**config.mk**
```make
export PLATFORM = ihp-sg13g2
export DESIGN_NAME = event_input_conditioner
export DESIGN_NICKNAME = d
export VERILOG_FILES = /design/src/rtl/event_input_conditioner.sv
export SDC_FILE = /design/constraint.sdc
export NUM_CORES = 1
export LEC_CHECK = 0
export BUFFER_PORTS_ARGS = -buffer_cell sg13g2_buf_2
export CAP_MARGIN = 40
export CORE_MARGIN = 30
export CORE_UTILIZATION = 51
export DETAILED_ROUTE_END_ITERATION = 8
export PLACE_DENSITY = 0.8
export SETUP_SLACK_MARGIN = 0.1
export SKIP_LAST_GASP = 1
export SLEW_MARGIN = 20
export SYNTH_ARGS = -nofsm -noshare
export SYNTH_HDL_FRONTEND = slang
export SYNTH_SLANG_ARGS = --single-unit
```
**constraint.sdc**
```tcl
create_clock -name HCLK -period 0.95 [get_ports HCLK]
set_input_delay 0.095 -clock HCLK [delete_from_list [all_inputs] [get_ports HCLK]]
set_output_delay 0.095 -clock HCLK [all_outputs]
set_load 0.01 [all_outputs]
```
**src/rtl/event_input_conditioner.sv**
```systemverilog
// -----------------------------------------------------------------------------
// event_input_conditioner
//
// Brings 32 raw interrupt/event request lines into the HCLK domain and turns
// each one into either a single-cycle pulse (rising, falling or both edges) or
// a clean level, chosen per line. A small APB register file holds the per-line
// enable and mode. The block sits in front of the event unit's irq_i or
// event_i input; one instance is used for each.
//
// Parameters:
//   APB_ADDR_WIDTH : APB address width (must be greater than 4)
//   SYNC_STAGES    : synchronizer depth per line, 2..4
//
// Ports:
//   HCLK, HRESETn  : clock, asynchronous active-low reset
//   PADDR, PWDATA, PWRITE, PSEL, PENABLE : APB request
//   PRDATA, PREADY, PSLVERR              : APB response
//   req_i[31:0]    : raw requests, asynchronous to HCLK
//   signal_o[31:0] : conditioned lines (registered)
//
// Register map (PADDR[3:2]; any nonzero PADDR[APB_ADDR_WIDTH-1:4] is unmapped):
//   0x00 EN      RW  per-line enable
//   0x04 MODE_LO RW  2 bits per line, lines 0..15
//   0x08 MODE_HI RW  2 bits per line, lines 16..31
//   0x0C STATUS  RO  synchronized level of every line (writes ignored)
// Mode: 00 rising pulse, 01 falling pulse, 10 both edges, 11 level.
//
// APB handshake: PREADY is always 1, so every access completes in its access
// phase (PSEL & PENABLE). A write commits on the HCLK edge where
// PSEL & PENABLE & PWRITE is high; read data is combinational from the current
// register state and is 0 whenever no mapped read is selected. PSLVERR is 1
// only during the access phase of an unmapped access.
// -----------------------------------------------------------------------------
module event_input_conditioner #(
    parameter int APB_ADDR_WIDTH = 12,
    parameter int SYNC_STAGES    = 2
) (
    input  logic                      HCLK,
    input  logic                      HRESETn,
    input  logic [APB_ADDR_WIDTH-1:0] PADDR,
    input  logic [31:0]               PWDATA,
    input  logic                      PWRITE,
    input  logic                      PSEL,
    input  logic                      PENABLE,
    output logic [31:0]               PRDATA,
    output logic                      PREADY,
    output logic                      PSLVERR,
    input  logic [31:0]               req_i,
    output logic [31:0]               signal_o
);

    localparam logic [1:0] MODE_RISE  = 2'b00;
    localparam logic [1:0] MODE_FALL  = 2'b01;
    localparam logic [1:0] MODE_BOTH  = 2'b10;
    localparam logic [1:0] MODE_LEVEL = 2'b11;

    // Register file
    logic [31:0] en_q;
    logic [31:0] mode_lo_q;
    logic [31:0] mode_hi_q;

    // Per-line conditioning state
    logic [31:0] sync_q [SYNC_STAGES];
    logic [31:0] prev_q;
    logic [31:0] signal_q;

    logic [31:0] s;
    logic [31:0] rise;
    logic [31:0] fall;
    logic [63:0] mode_all;
    logic [31:0] signal_d;

    // APB decode
    logic        mapped;
    logic        access;
    logic        wr_en;
    logic [1:0]  reg_sel;
    logic [31:0] rd_mux;

    // Byte-offset bits carry no information for word registers.
    logic        unused_paddr;
    assign unused_paddr = ^PADDR[1:0];

    assign mapped  = (PADDR[APB_ADDR_WIDTH-1:4] == '0);
    assign reg_sel = PADDR[3:2];
    assign access  = PSEL & PENABLE;
    assign wr_en   = access & PWRITE & mapped;

    // ---------------------------------------------------------------------
    // Register writes. STATUS is read-only, so offset 0x0C falls through.
    // ---------------------------------------------------------------------
    always_ff @(posedge HCLK or negedge HRESETn) begin
        if (!HRESETn) begin
            en_q      <= '0;
            mode_lo_q <= '0;
            mode_hi_q <= '0;
        end else if (wr_en) begin
            case (reg_sel)
                2'd0:    en_q      <= PWDATA;
                2'd1:    mode_lo_q <= PWDATA;
                2'd2:    mode_hi_q <= PWDATA;
                default: ;
            endcase
        end
    end

    // ---------------------------------------------------------------------
    // Read path and response.
    // ---------------------------------------------------------------------
    always_comb begin
        rd_mux = '0;
        case (reg_sel)
            2'd0:    rd_mux = en_q;
            2'd1:    rd_mux = mode_lo_q;
            2'd2:    rd_mux = mode_hi_q;
            default: rd_mux = s;
        endcase
    end

    assign PRDATA  = (PSEL && !PWRITE && mapped) ? rd_mux : 32'h0;
    assign PREADY  = 1'b1;
    assign PSLVERR = access & ~mapped;

    // ---------------------------------------------------------------------
    // Synchronizer and edge history. prev_q tracks s regardless of EN so that
    // enabling a line that is already high does not look like a rising edge.
    // ---------------------------------------------------------------------
    always_ff @(posedge HCLK or negedge HRESETn) begin
        if (!HRESETn) begin
            for (int i = 0; i < SYNC_STAGES; i++) begin
                sync_q[i] <= '0;
            end
            prev_q   <= '0;
            signal_q <= '0;
        end else begin
            sync_q[0] <= req_i;
            for (int i = 1; i < SYNC_STAGES; i++) begin
                sync_q[i] <= sync_q[i-1];
            end
            prev_q   <= s;
            signal_q <= signal_d;
        end
    end

    assign s    = sync_q[SYNC_STAGES-1];
    assign rise = s & ~prev_q;
    assign fall = ~s & prev_q;

    // Line n's mode sits at bits [2n+1:2n] of the concatenated mode word,
    // which makes the 15/16 boundary between MODE_LO and MODE_HI seamless.
    assign mode_all = {mode_hi_q, mode_lo_q};

    always_comb begin
        signal_d = '0;
        for (int n = 0; n < 32; n++) begin
            case (mode_all[2*n +: 2])
                MODE_RISE:  signal_d[n] = rise[n];
                MODE_FALL:  signal_d[n] = fall[n];
                MODE_BOTH:  signal_d[n] = rise[n] | fall[n];
                MODE_LEVEL: signal_d[n] = s[n];
                default:    signal_d[n] = 1'b0;
            endcase
        end
        signal_d = signal_d & en_q;
    end

    assign signal_o = signal_q;

endmodule

```
==> impl_metrics.toml, run 1 <==
[cts]
cts-root-buf = "buf_8"
tritoncts = "built"
cts.clk_slew.worst_paths_ns = 0.03
clockBufferDepth = 3
htreeDepth = 2
cts.sinks = 224
cts_made_buffers = 33
clk_latency_ns = 0.30

[final_layout]
diodes = 0
multi_input_area_um2 = 5640
fill_cells = 1224
final_util = 0.714
nets = 1176
layout.cells.non_filler = 1093
drive_gt1_frac = 0.381
syn2layout_area_growth_pct = 38.2
seq_area_um2 = 11200

[status]
status = "finished with violations"
violations = "negative setup slack"

[drt]
final_antenna_net_count = 0
drt-initial-drc-count = 390
drc_errors = 0
routed_wl_um = 36800
via_per_inst = 6.23
firstDrtPassIters = 5
wl_per_cell_um = 33.6
vias = 6807

[synth]
ys_seq_area_frac = 0.640
synth_nets = 759
synth-compound-area-share = 0.0434
synth-simple-area-share = 0.104
yosys.area_share.xor_xnor = 0.000847
synth.ff_latch_count = 224
syn_area_um2 = 17100
ys.flop_type = "dfrbpq_1"
synthCells = 678
synth_warnings = 1
synth_comb_area_leader = "multiplexers"
avgSynthCellArea_um2 = 25.3
synthMuxAreaShare = 0.173
synth.distinct_cells = 25

[timing]
rsz0062_at_grt = "yes"
timing.final.ws_setup_ns = -0.0816
timing.final.crit_share = 1.09
slew_headroom = 0.912
fin_skew_ns = 0.00685
drv_fanout = 0
finalSetupViolations = 30
min_period_ns = 1.03
hold_viol_final = 0
fmax_mhz = 969
drv_slew = 0
whs_ns = 0.105
tightestPinTransition_ns = 0.220

[global_route]
grt_pass1_vias = 7033
antenna_found_initial = 0
grt_use_total = 0.0788
grt_max_degree = 9
grt_pass1_wl_um = 53300
gr-total-overflow = 0

[die]
nWellTaps = 0
core_area_um2 = 33200
dieArea_um2 = 59200
die_x_um = 243
rows = 48
fp.dieH_um = 243
start_util = 0.516
io_pins = 147

[critical_path]
critPathCaptureType = "primary output"
criticalPathCategory = "in2out"
crit_chain = "buf_16 > nor4_2 > and2_2 > nand3_1 > buf_4 > buf_16 > buf_16 > nor2b_2 > buf_2"
worstPathRequired_ns = 0.85
slowest_stage = "nor4_2"
regToRegEndpoint = "signal_o[6]$_DFF_PN0_"
crit_path_max_incr_delay_ns = 0.14
reg2reg_from = "s[6]$_DFF_PN0_"
rr_worst_depth = 6
worstPathMaxFanout = 7
startpoint_type = "input port"
crit_arrival_ns = 0.94
cpMostUsedCell = "buf_16"
r2r_slack_ns = 0.06

[flow_run]
drv_cap = 0

[place]
gp_congestion = 0.547
numPortBuffers = 143
dp_hpwl_um = 25400
dp_cells = 902

[pwr]
power.switching_w = 0.00312
p_comb_frac = 0.051
p_leak_nw = 852
pwr-share-clk = 0.341
seqPwrFrac = 0.608
ir_drop_uv = 27300
sw_frac_of_total = 0.146
power.internal_w = 0.0182
p_per_area_nw_per_um2 = 901

[min_path]
hp-class = "in2async"
-- synth_stat cells, types with 2 or more instances --
library cell	instances	area (um^2)
buf_2	8	72.6
nand2b_1	34	308
nor3_1	32	290
nand3b_1	2	25.4
mux4_1	32	1220
buf_4	5	72.6
nor2b_1	63	572
dfrbpq_1	224	11000
nand2_1	35	254
nand3_1	2	18.1
and2_1	2	18.1
nor4_2	2	43.5
inv_1	30	163
buf_1	4	29.0
o21ai_1	32	290
buf_16	6	272
mux2_1	96	1740
buf_8	2	47.2
a221oi_1	30	435
nor2_1	31	225
a21oi_1	2	18.1
-- worst max path at each step --
stage / depth (start not counted) / start / slack (ns) / end
final: 9 / PADDR[9] / -0.08 / PRDATA[5]
after global routing: 9 / PADDR[9] / -0.16 / PRDATA[22]
after CTS: 3 / mode_hi_q[19]$_DFFE_PN0P_ / -0.07 / PRDATA[19]
after detailed placement: 7 / PADDR[6] / -0.16 / mode_hi_q[21]$_DFFE_PN0P_
after global placement: 7 / PADDR[10] / -0.14 / mode_hi_q[13]$_DFFE_PN0P_
after floorplan: 7 / PADDR[10] / -0.03 / mode_hi_q[10]$_DFFE_PN0P_
-- timing repair --
action                                 CTS  global route
endpoints found under the hold margin  109             2
gates resized for setup                122            53
setup buffers                           77            17
hold buffers                            63             1
setup endpoints to repair               32           137
pin swaps                                3            24
-- sequential cells by signal, summed over array words and instances (netlist names) --
register and flops:
en_q 32, mode_hi_q 32, mode_lo_q 32, prev_q 32
s 32, signal_o 32, sync_q 32
-- power groups by stage --
stage / logic [W] / clock network (W) / registers (W)
final: 0.00109 / 0.00727 / 0.0130
after global routing: 0.00116 / 0.00759 / 0.0130
after CTS: 0.00105 / 0.00727 / 0.0130
after detailed placement: 0.000809 / 0 / 0.0130
after global placement: 0.000794 / 0 / 0.0130
after floorplan: 0.000353 / 0 / 0.0130
-- stage by stage --
| stage | total power, W | setup WS, ns | instance area (um^2) | setup TNS [ns] |
|---|---|---|---|---|
| after floorplan | 0.0134 | -0.0336 | 17300 | -1.01 |
| after detailed placement | 0.0139 | -0.158 | 19700 | -15.43 |
| after CTS | 0.0213 | -0.0659 | 23100 | -1.33 |
| after global routing | 0.0217 | -0.159 | 23700 | -4.23 |
| final | 0.0213 | -0.0816 | 23700 | -1.63 |
| after global placement | 0.0138 | -0.139 | 19700 | -13.38 |
-- cell usage in the layout (no fill, tap or decap), types with 31 or more instances in the layout --
master / synthesis / layout
buf_2: 8 / 163
dfrbpq_1: 224 / 117
buf_1: 4 / 108
dfrbpq_2: 0 / 107
mux2_1: 96 / 96
dlygate4sd3_1: 0 / 64
buf_8: 2 / 49
buf_16: 6 / 46
nand2_1: 35 / 35
nand2b_1: 34 / 33
o21ai_1: 32 / 32
mux4_1: 32 / 32
nor2b_2: 0 / 32
nor2_1: 31 / 31
nor2b_1: 63 / 31
-- worst max-delay path, delay by kind of cell --
family	cells	cell delay, ns
AND/OR/NAND/NOR	4	0.41
buffers and inverters	5	0.43
-- metal layers --
| layer | share of wire | up-vias | wire (um) | track usage |
|---|---|---|---|---|
| Metal1 | - | 3476 | - | - |
| Metal2 | 0.55 | 3157 | 20300 | 0.199 |
| Metal3 | 0.42 | 174 | 15400 | 0.122 |
| Metal4 | 0.030 | 0 | 1120 | 0.00340 |
| Metal5 | 0 | - | 0 | 0 |
-- logic make-up (layout without fill, tap and decap cells) --
| kind of cell | after synthesis | in the layout |
|---|---|---|
| AND/OR/NAND/NOR | 205 | 205 |
| flip-flops | 224 | 224 |
| XOR/XNOR | 1 | 1 |
| AO/OA/AOI/OAI | 64 | 64 |
| buffers and inverters | 55 | 470 |
| other | 1 | 1 |
| multiplexers | 128 | 128 |
-- cell type report --
class                   count  area share
tie cells                   1    0.000307
flip-flops and latches    224       0.472
clock buffers              33      0.0586
repair buffers            407       0.224
multi-input cells         398       0.238
inverters                  30     0.00690
Power figures use the tool's default switching activity.
==> run 2: changes to the inputs <==
--- a/config.mk
+++ b/config.mk
@@ -11,6 +11,7 @@
 export CORE_UTILIZATION = 51
 export DETAILED_ROUTE_END_ITERATION = 8
 export PLACE_DENSITY = 0.8
+export RECOVER_POWER = 50
 export SETUP_SLACK_MARGIN = 0.1
 export SKIP_LAST_GASP = 1
 export SLEW_MARGIN = 20
==> run 2 against run 1 <==
The flow still finishes with violations (negative setup slack). Critical path depth did not move. Core utilization shrank 1.0 points. Largest power group unchanged. Fmax decreased by 0.22%. Total power is 0.44% lower. Clock power is essentially flat. Global-route usage unchanged. Sequential share of layout area grew 0.56 points. Cell area decreased by 1.5%. Combinational power is 6% lower. Via count down 0.25%. Die area stayed put. Worst hold slack improved by 0.052 ns.
==> impl_metrics.toml, run 2 (same netlist as run 1, synthesis figures left out) <==
[critical_path]
crit_arrival_ns = 0.94
reg2reg_from = "s[6]$_DFF_PN0_"
critPathCaptureType = "primary output"
startpoint_type = "input port"
crit_start = "PADDR[9]"
worstPathMaxFanout = 7
criticalPathCategory = "in2out"
worstPathRequired_ns = 0.85

[cts]
clk_latency_ns = 0.30
htreeDepth = 2
cts.clk_slew.worst_paths_ns = 0.03
cts_made_buffers = 33
tritoncts = "built"
cts-root-buf = "buf_8"
cts.sinks = 224
clockBufferDepth = 3

[final_layout]
final_util = 0.703
diodes = 0
syn2layout_area_growth_pct = 36.2
final_cell_mix = "buf_2, buf_1, dfrbpq_1, mux2_1, dfrbpq_2"
fill_cells = 1271
nets = 1176
final_common_cell = "buf_2"
drive_gt1_frac = 0.340

[timing]
timing.final.crit_share = 1.09
rsz0062_at_grt = "yes"
finalSetupViolations = 30
fin_skew_ns = 0.00713
timing.final.ws_setup_ns = -0.0838
drv_fanout = 0
whs_ns = 0.157
tns_ns = -1.67
fmax_mhz = 967
drv_slew = 0
hold_viol_final = 0
tightestPinTransition_ns = 0.246
slew_headroom = 0.902
min_period_ns = 1.03

[die]
fp.dieH_um = 243
start_util = 0.516
rows = 48
dieArea_um2 = 59200
nWellTaps = 0
core_area_um2 = 33200
die_x_um = 243
io_pins = 147

[global_route]
grt_pass1_wl_um = 53300
antenna_found_initial = 0
grt_pass1_vias = 7033
grt_use_total = 0.0788
grt_max_degree = 9
gr-total-overflow = 0

[place]
dp_slack_ns = -0.158
numPortBuffers = 143
gp_congestion = 0.547
dp_hpwl_um = 25400

[drt]
firstDrtPassIters = 5
drc_errors = 0
vias = 6790
wl_per_cell_um = 33.5
drt-initial-drc-count = 387
final_antenna_net_count = 0
routed_wl_um = 36700
via_per_inst = 6.21

[status]
violations = "negative setup slack"
status = "finished with violations"

[pwr]
ir_drop_uv = 27100
p_leak_nw = 858
p_per_area_nw_per_um2 = 911

[flow_run]
drv_cap = 0

[min_path]
hp-class = "in2async"
[run 2: cell count changes in the layout (fill, tap and decap cells not counted)]
cell / change
buf_4: -2
buf_16: -1
dfrbpq_2: -17
dfrbpq_1: +17
buf_1: +27
buf_8: -15
buf_2: -9
[run 2: layer usage]
layer   wire, um  GRT usage  vias to the layer above  share of wire
Metal5         0          0                        -              0
Metal4       994    0.00340                        0          0.027
Metal2     20300      0.199                     3155           0.55
Metal1         -          -                     3475              -
Metal3     15400      0.122                      160           0.42
[run 2: timing repair]
item / CTS / global route
pin swaps: 3 / 24
hold buffers: 63 / 1
setup buffers: 77 / 17
resized for setup: 122 / 53
setup endpoints to repair: 32 / 137
endpoints found under the hold margin: 109 / 2
[run 2: worst max-delay path, stage by stage]
cell and delay, ns:
buf_16 0.06, nor4_2 0.14, and2_2 0.13, nand3_1 0.08, buf_4 0.11, buf_16 0.09
buf_16 0.08, nor2b_2 0.06, buf_2 0.09
[run 2: worst paths after layout]
path | to | slack (ns) | depth (start not counted)
max | PRDATA[5] | -0.08 | 9
min | sync_q[45]$_DFF_PN0_ | 0.16 | 1
max reg2reg | signal_o[6]$_DFF_PN0_ | 0.05 | 6
min reg2reg | s[19]$_DFF_PN0_ | 0.19 | 0
max in group asynchronous | prev_q[2]$_DFF_PN0_ | 0.08 | 4
min in group HCLK | s[19]$_DFF_PN0_ | 0.19 | 0
[run 2: report_power, final]
part	internal (W)	total, W	switching [W]
Sequential	0.0129	0.0130	0.0000738
Clock	0.00464	0.00727	0.00262
Combinational	0.000610	0.00102	0.000411
Total	0.0181	0.0212	0.00311
[run 2: through the flow]
step / total power, W / std cells / cell area [um^2]
CTS: 0.0213 / 1075 / 23100
global route: 0.0216 / 1093 / 23300
global placement: 0.0138 / 902 / 19700
finish: 0.0212 / 1093 / 23300
detailed placement: 0.0139 / 902 / 19700
floorplan: 0.0134 / 678 / 17300
[run 2: area by class of cell]
type / instances / area, um^2 / share of cell area
tie cells: 1 / 7.26 / 0.000311
inverters: 30 / 163 / 0.00700
multi-input cells: 398 / 5640 / 0.242
clock buffers: 33 / 1390 / 0.0595
repair buffers: 407 / 4990 / 0.214
flip-flops and latches: 224 / 11100 / 0.477
==> run 3: changes to the inputs <==
--- a/config.mk
+++ b/config.mk
@@ -5,12 +5,14 @@
 export SDC_FILE = /design/constraint.sdc
 export NUM_CORES = 1
 export LEC_CHECK = 0
+export ABC_CLOCK_PERIOD_IN_PS = 950
 export BUFFER_PORTS_ARGS = -buffer_cell sg13g2_buf_2
 export CAP_MARGIN = 40
 export CORE_MARGIN = 30
-export CORE_UTILIZATION = 51
+export CORE_UTILIZATION = 50
+export CTS_BUF_LIST = sg13g2_buf_2 sg13g2_buf_4 sg13g2_buf_8
 export DETAILED_ROUTE_END_ITERATION = 8
-export PLACE_DENSITY = 0.8
+export PLACE_DENSITY = 0.79
 export RECOVER_POWER = 50
 export SETUP_SLACK_MARGIN = 0.1
 export SKIP_LAST_GASP = 1
==> run 3 against run 2 <==
The run still ends with negative setup slack unresolved. Critical path depth is the same. Wire length shrank 10%. Cell count shrank 9.5%. Worst hold slack lost 0.13 ns. Non-clock buffer count shrank 104. Combinational power shrank 18%. Total power shrank 13%. Highest routed layer is now Metal5. Core utilization shrank 6.2 points. Largest power group unchanged. Via count shrank 10%. Die area grew 1.5%. Register-to-register slack gained 0.03 ns.
==> impl_metrics.toml, run 3 (same netlist as run 1, synthesis figures left out) <==
[global_route]
gr-total-overflow = 0
antenna_found_initial = 0
grt_max_degree = 9
grt_use_total = 0.0704
grt_pass1_wl_um = 49200
grt_pass1_vias = 6439

[timing]
finalSetupViolations = 30
drv_slew = 0
rsz0062_at_grt = "yes"
whs_ns = 0.0297
min_period_ns = 1.02
timing.final.ws_setup_ns = -0.0657
hold_viol_final = 0
fin_skew_ns = 0.0101
drv_fanout = 0
slew_headroom = 0.907
tightestPinTransition_ns = 0.234
fmax_mhz = 985
timing.final.crit_share = 1.07

[drt]
drc_errors = 0
drt-initial-drc-count = 277
via_per_inst = 6.16
vias = 6096
final_antenna_net_count = 0
routed_wl_um = 33000
wl_per_cell_um = 33.4
firstDrtPassIters = 4

[pwr]
power.total_w = 0.0185
p_comb_frac = 0.045
seqPwrFrac = 0.698
ir_drop_uv = 8070
power.internal_w = 0.0159
p_per_area_nw_per_um2 = 862
p_leak_nw = 931
power.switching_w = 0.00263
pwr-share-clk = 0.257
sw_frac_of_total = 0.142

[cts]
cts-root-buf = "buf_8"
cts.sinks = 224
cts.clk_slew.worst_paths_ns = 0.03
clockBufferDepth = 3
htreeDepth = 2
clk_latency_ns = 0.27
tritoncts = "built"
cts_made_buffers = 33

[place]
dp_slack_ns = -0.214
numPortBuffers = 143
dp_hpwl_um = 25100
gp_congestion = 0.543

[final_layout]
fill_cells = 1515
syn2layout_area_growth_pct = 25.5
final_util = 0.641
nets = 1072
seq_area_um2 = 11100
multi_input_area_um2 = 5610
drive_gt1_frac = 0.311
diodes = 0
final_cell_mix = "dfrbpq_1, buf_2, mux2_1, buf_1, buf_8"
final_common_cell = "dfrbpq_1"

[die]
core_area_um2 = 33500
rows = 48
dieArea_um2 = 60100
nWellTaps = 0
start_util = 0.511
io_pins = 147
die_x_um = 245
fp.dieH_um = 245

[critical_path]
crit_arrival_ns = 0.92
worstPathRequired_ns = 0.85
worstPathMaxFanout = 8
critPathCaptureType = "primary output"
criticalPathCategory = "in2out"
startpoint_type = "input port"

[min_path]
hp-class = "in2reg"

[flow_run]
drv_cap = 0

[status]
violations = "negative setup slack"
status = "finished with violations"
## run 3: critical path, stage by stage
cell     delay, ns
buf_16        0.06
nor4_2        0.14
and2_2        0.14
nand3_1       0.07
buf_4         0.11
buf_16        0.08
buf_16        0.08
nor2b_2       0.05
buf_2         0.09
## run 3: timing repair
item / in CTS / in global routing
endpoints found under the setup margin: 44 / 90
resized for setup: 78 / 37
hold endpoints to repair: 32 / 0
hold buffers: 32 / 0
setup buffers: 20 / 12
pin swaps: 4 / 5
## run 3: power by group through the flow
stage               combinational (W)  sequential (W)  clock, W
finish                       0.000841          0.0129   0.00475
global route                 0.000901          0.0129   0.00511
CTS                          0.000865          0.0129   0.00480
detailed placement           0.000752          0.0130         0
global placement             0.000736          0.0130         0
floorplan                    0.000353          0.0130         0
## run 3: final timing paths
| path | start | endpoint | slack, ns | cells after the start |
|---|---|---|---|---|
| max in group asynchronous | HRESETn | en_q[7]$_DFFE_PN0P_ | 0.04 | 5 |
| min | PWDATA[0] | mode_hi_q[0]$_DFFE_PN0P_ | 0.03 | 2 |
| min in group asynchronous | HRESETn | mode_hi_q[23]$_DFFE_PN0P_ | 0.10 | 1 |
| max reg2reg | s[26]$_DFF_PN0_ | signal_o[26]$_DFF_PN0_ | 0.08 | 5 |
| min reg2reg | sync_q[40]$_DFF_PN0_ | s[8]$_DFF_PN0_ | 0.19 | 0 |
| max | PADDR[6] | PRDATA[12] | -0.07 | 9 |
## run 3: layout make-up
type                       count  share of cell area
clock buffer                  33              0.0362
inverter                      30             0.00760
multi-input combinational    398               0.261
sequential                   224               0.514
tie                            1            0.000338
timing repair buffer         303               0.180
## run 3: layer usage
metal | wire, um | part of all wire | up-vias | GRT usage
Metal1 | - | - | 3255 | -
Metal2 | 18200 | 0.55 | 2761 | 0.178
Metal3 | 14300 | 0.43 | 78 | 0.111
Metal4 | 480 | 0.015 | 2 | 0
Metal5 | 9 | 0.00027 | - | 0
## run 3: through the flow
stage / area (um^2) / std cells / TNS [ns]
2_1_floorplan: 17300 / 678 / -1.01
3_3_place_gp: 19400 / 891 / -13.49
3_5_place_dp: 19400 / 892 / -16.74
4_1_cts: 21200 / 977 / -1.54
5_1_grt: 21500 / 989 / -3.84
6_report: 21500 / 989 / -1.43
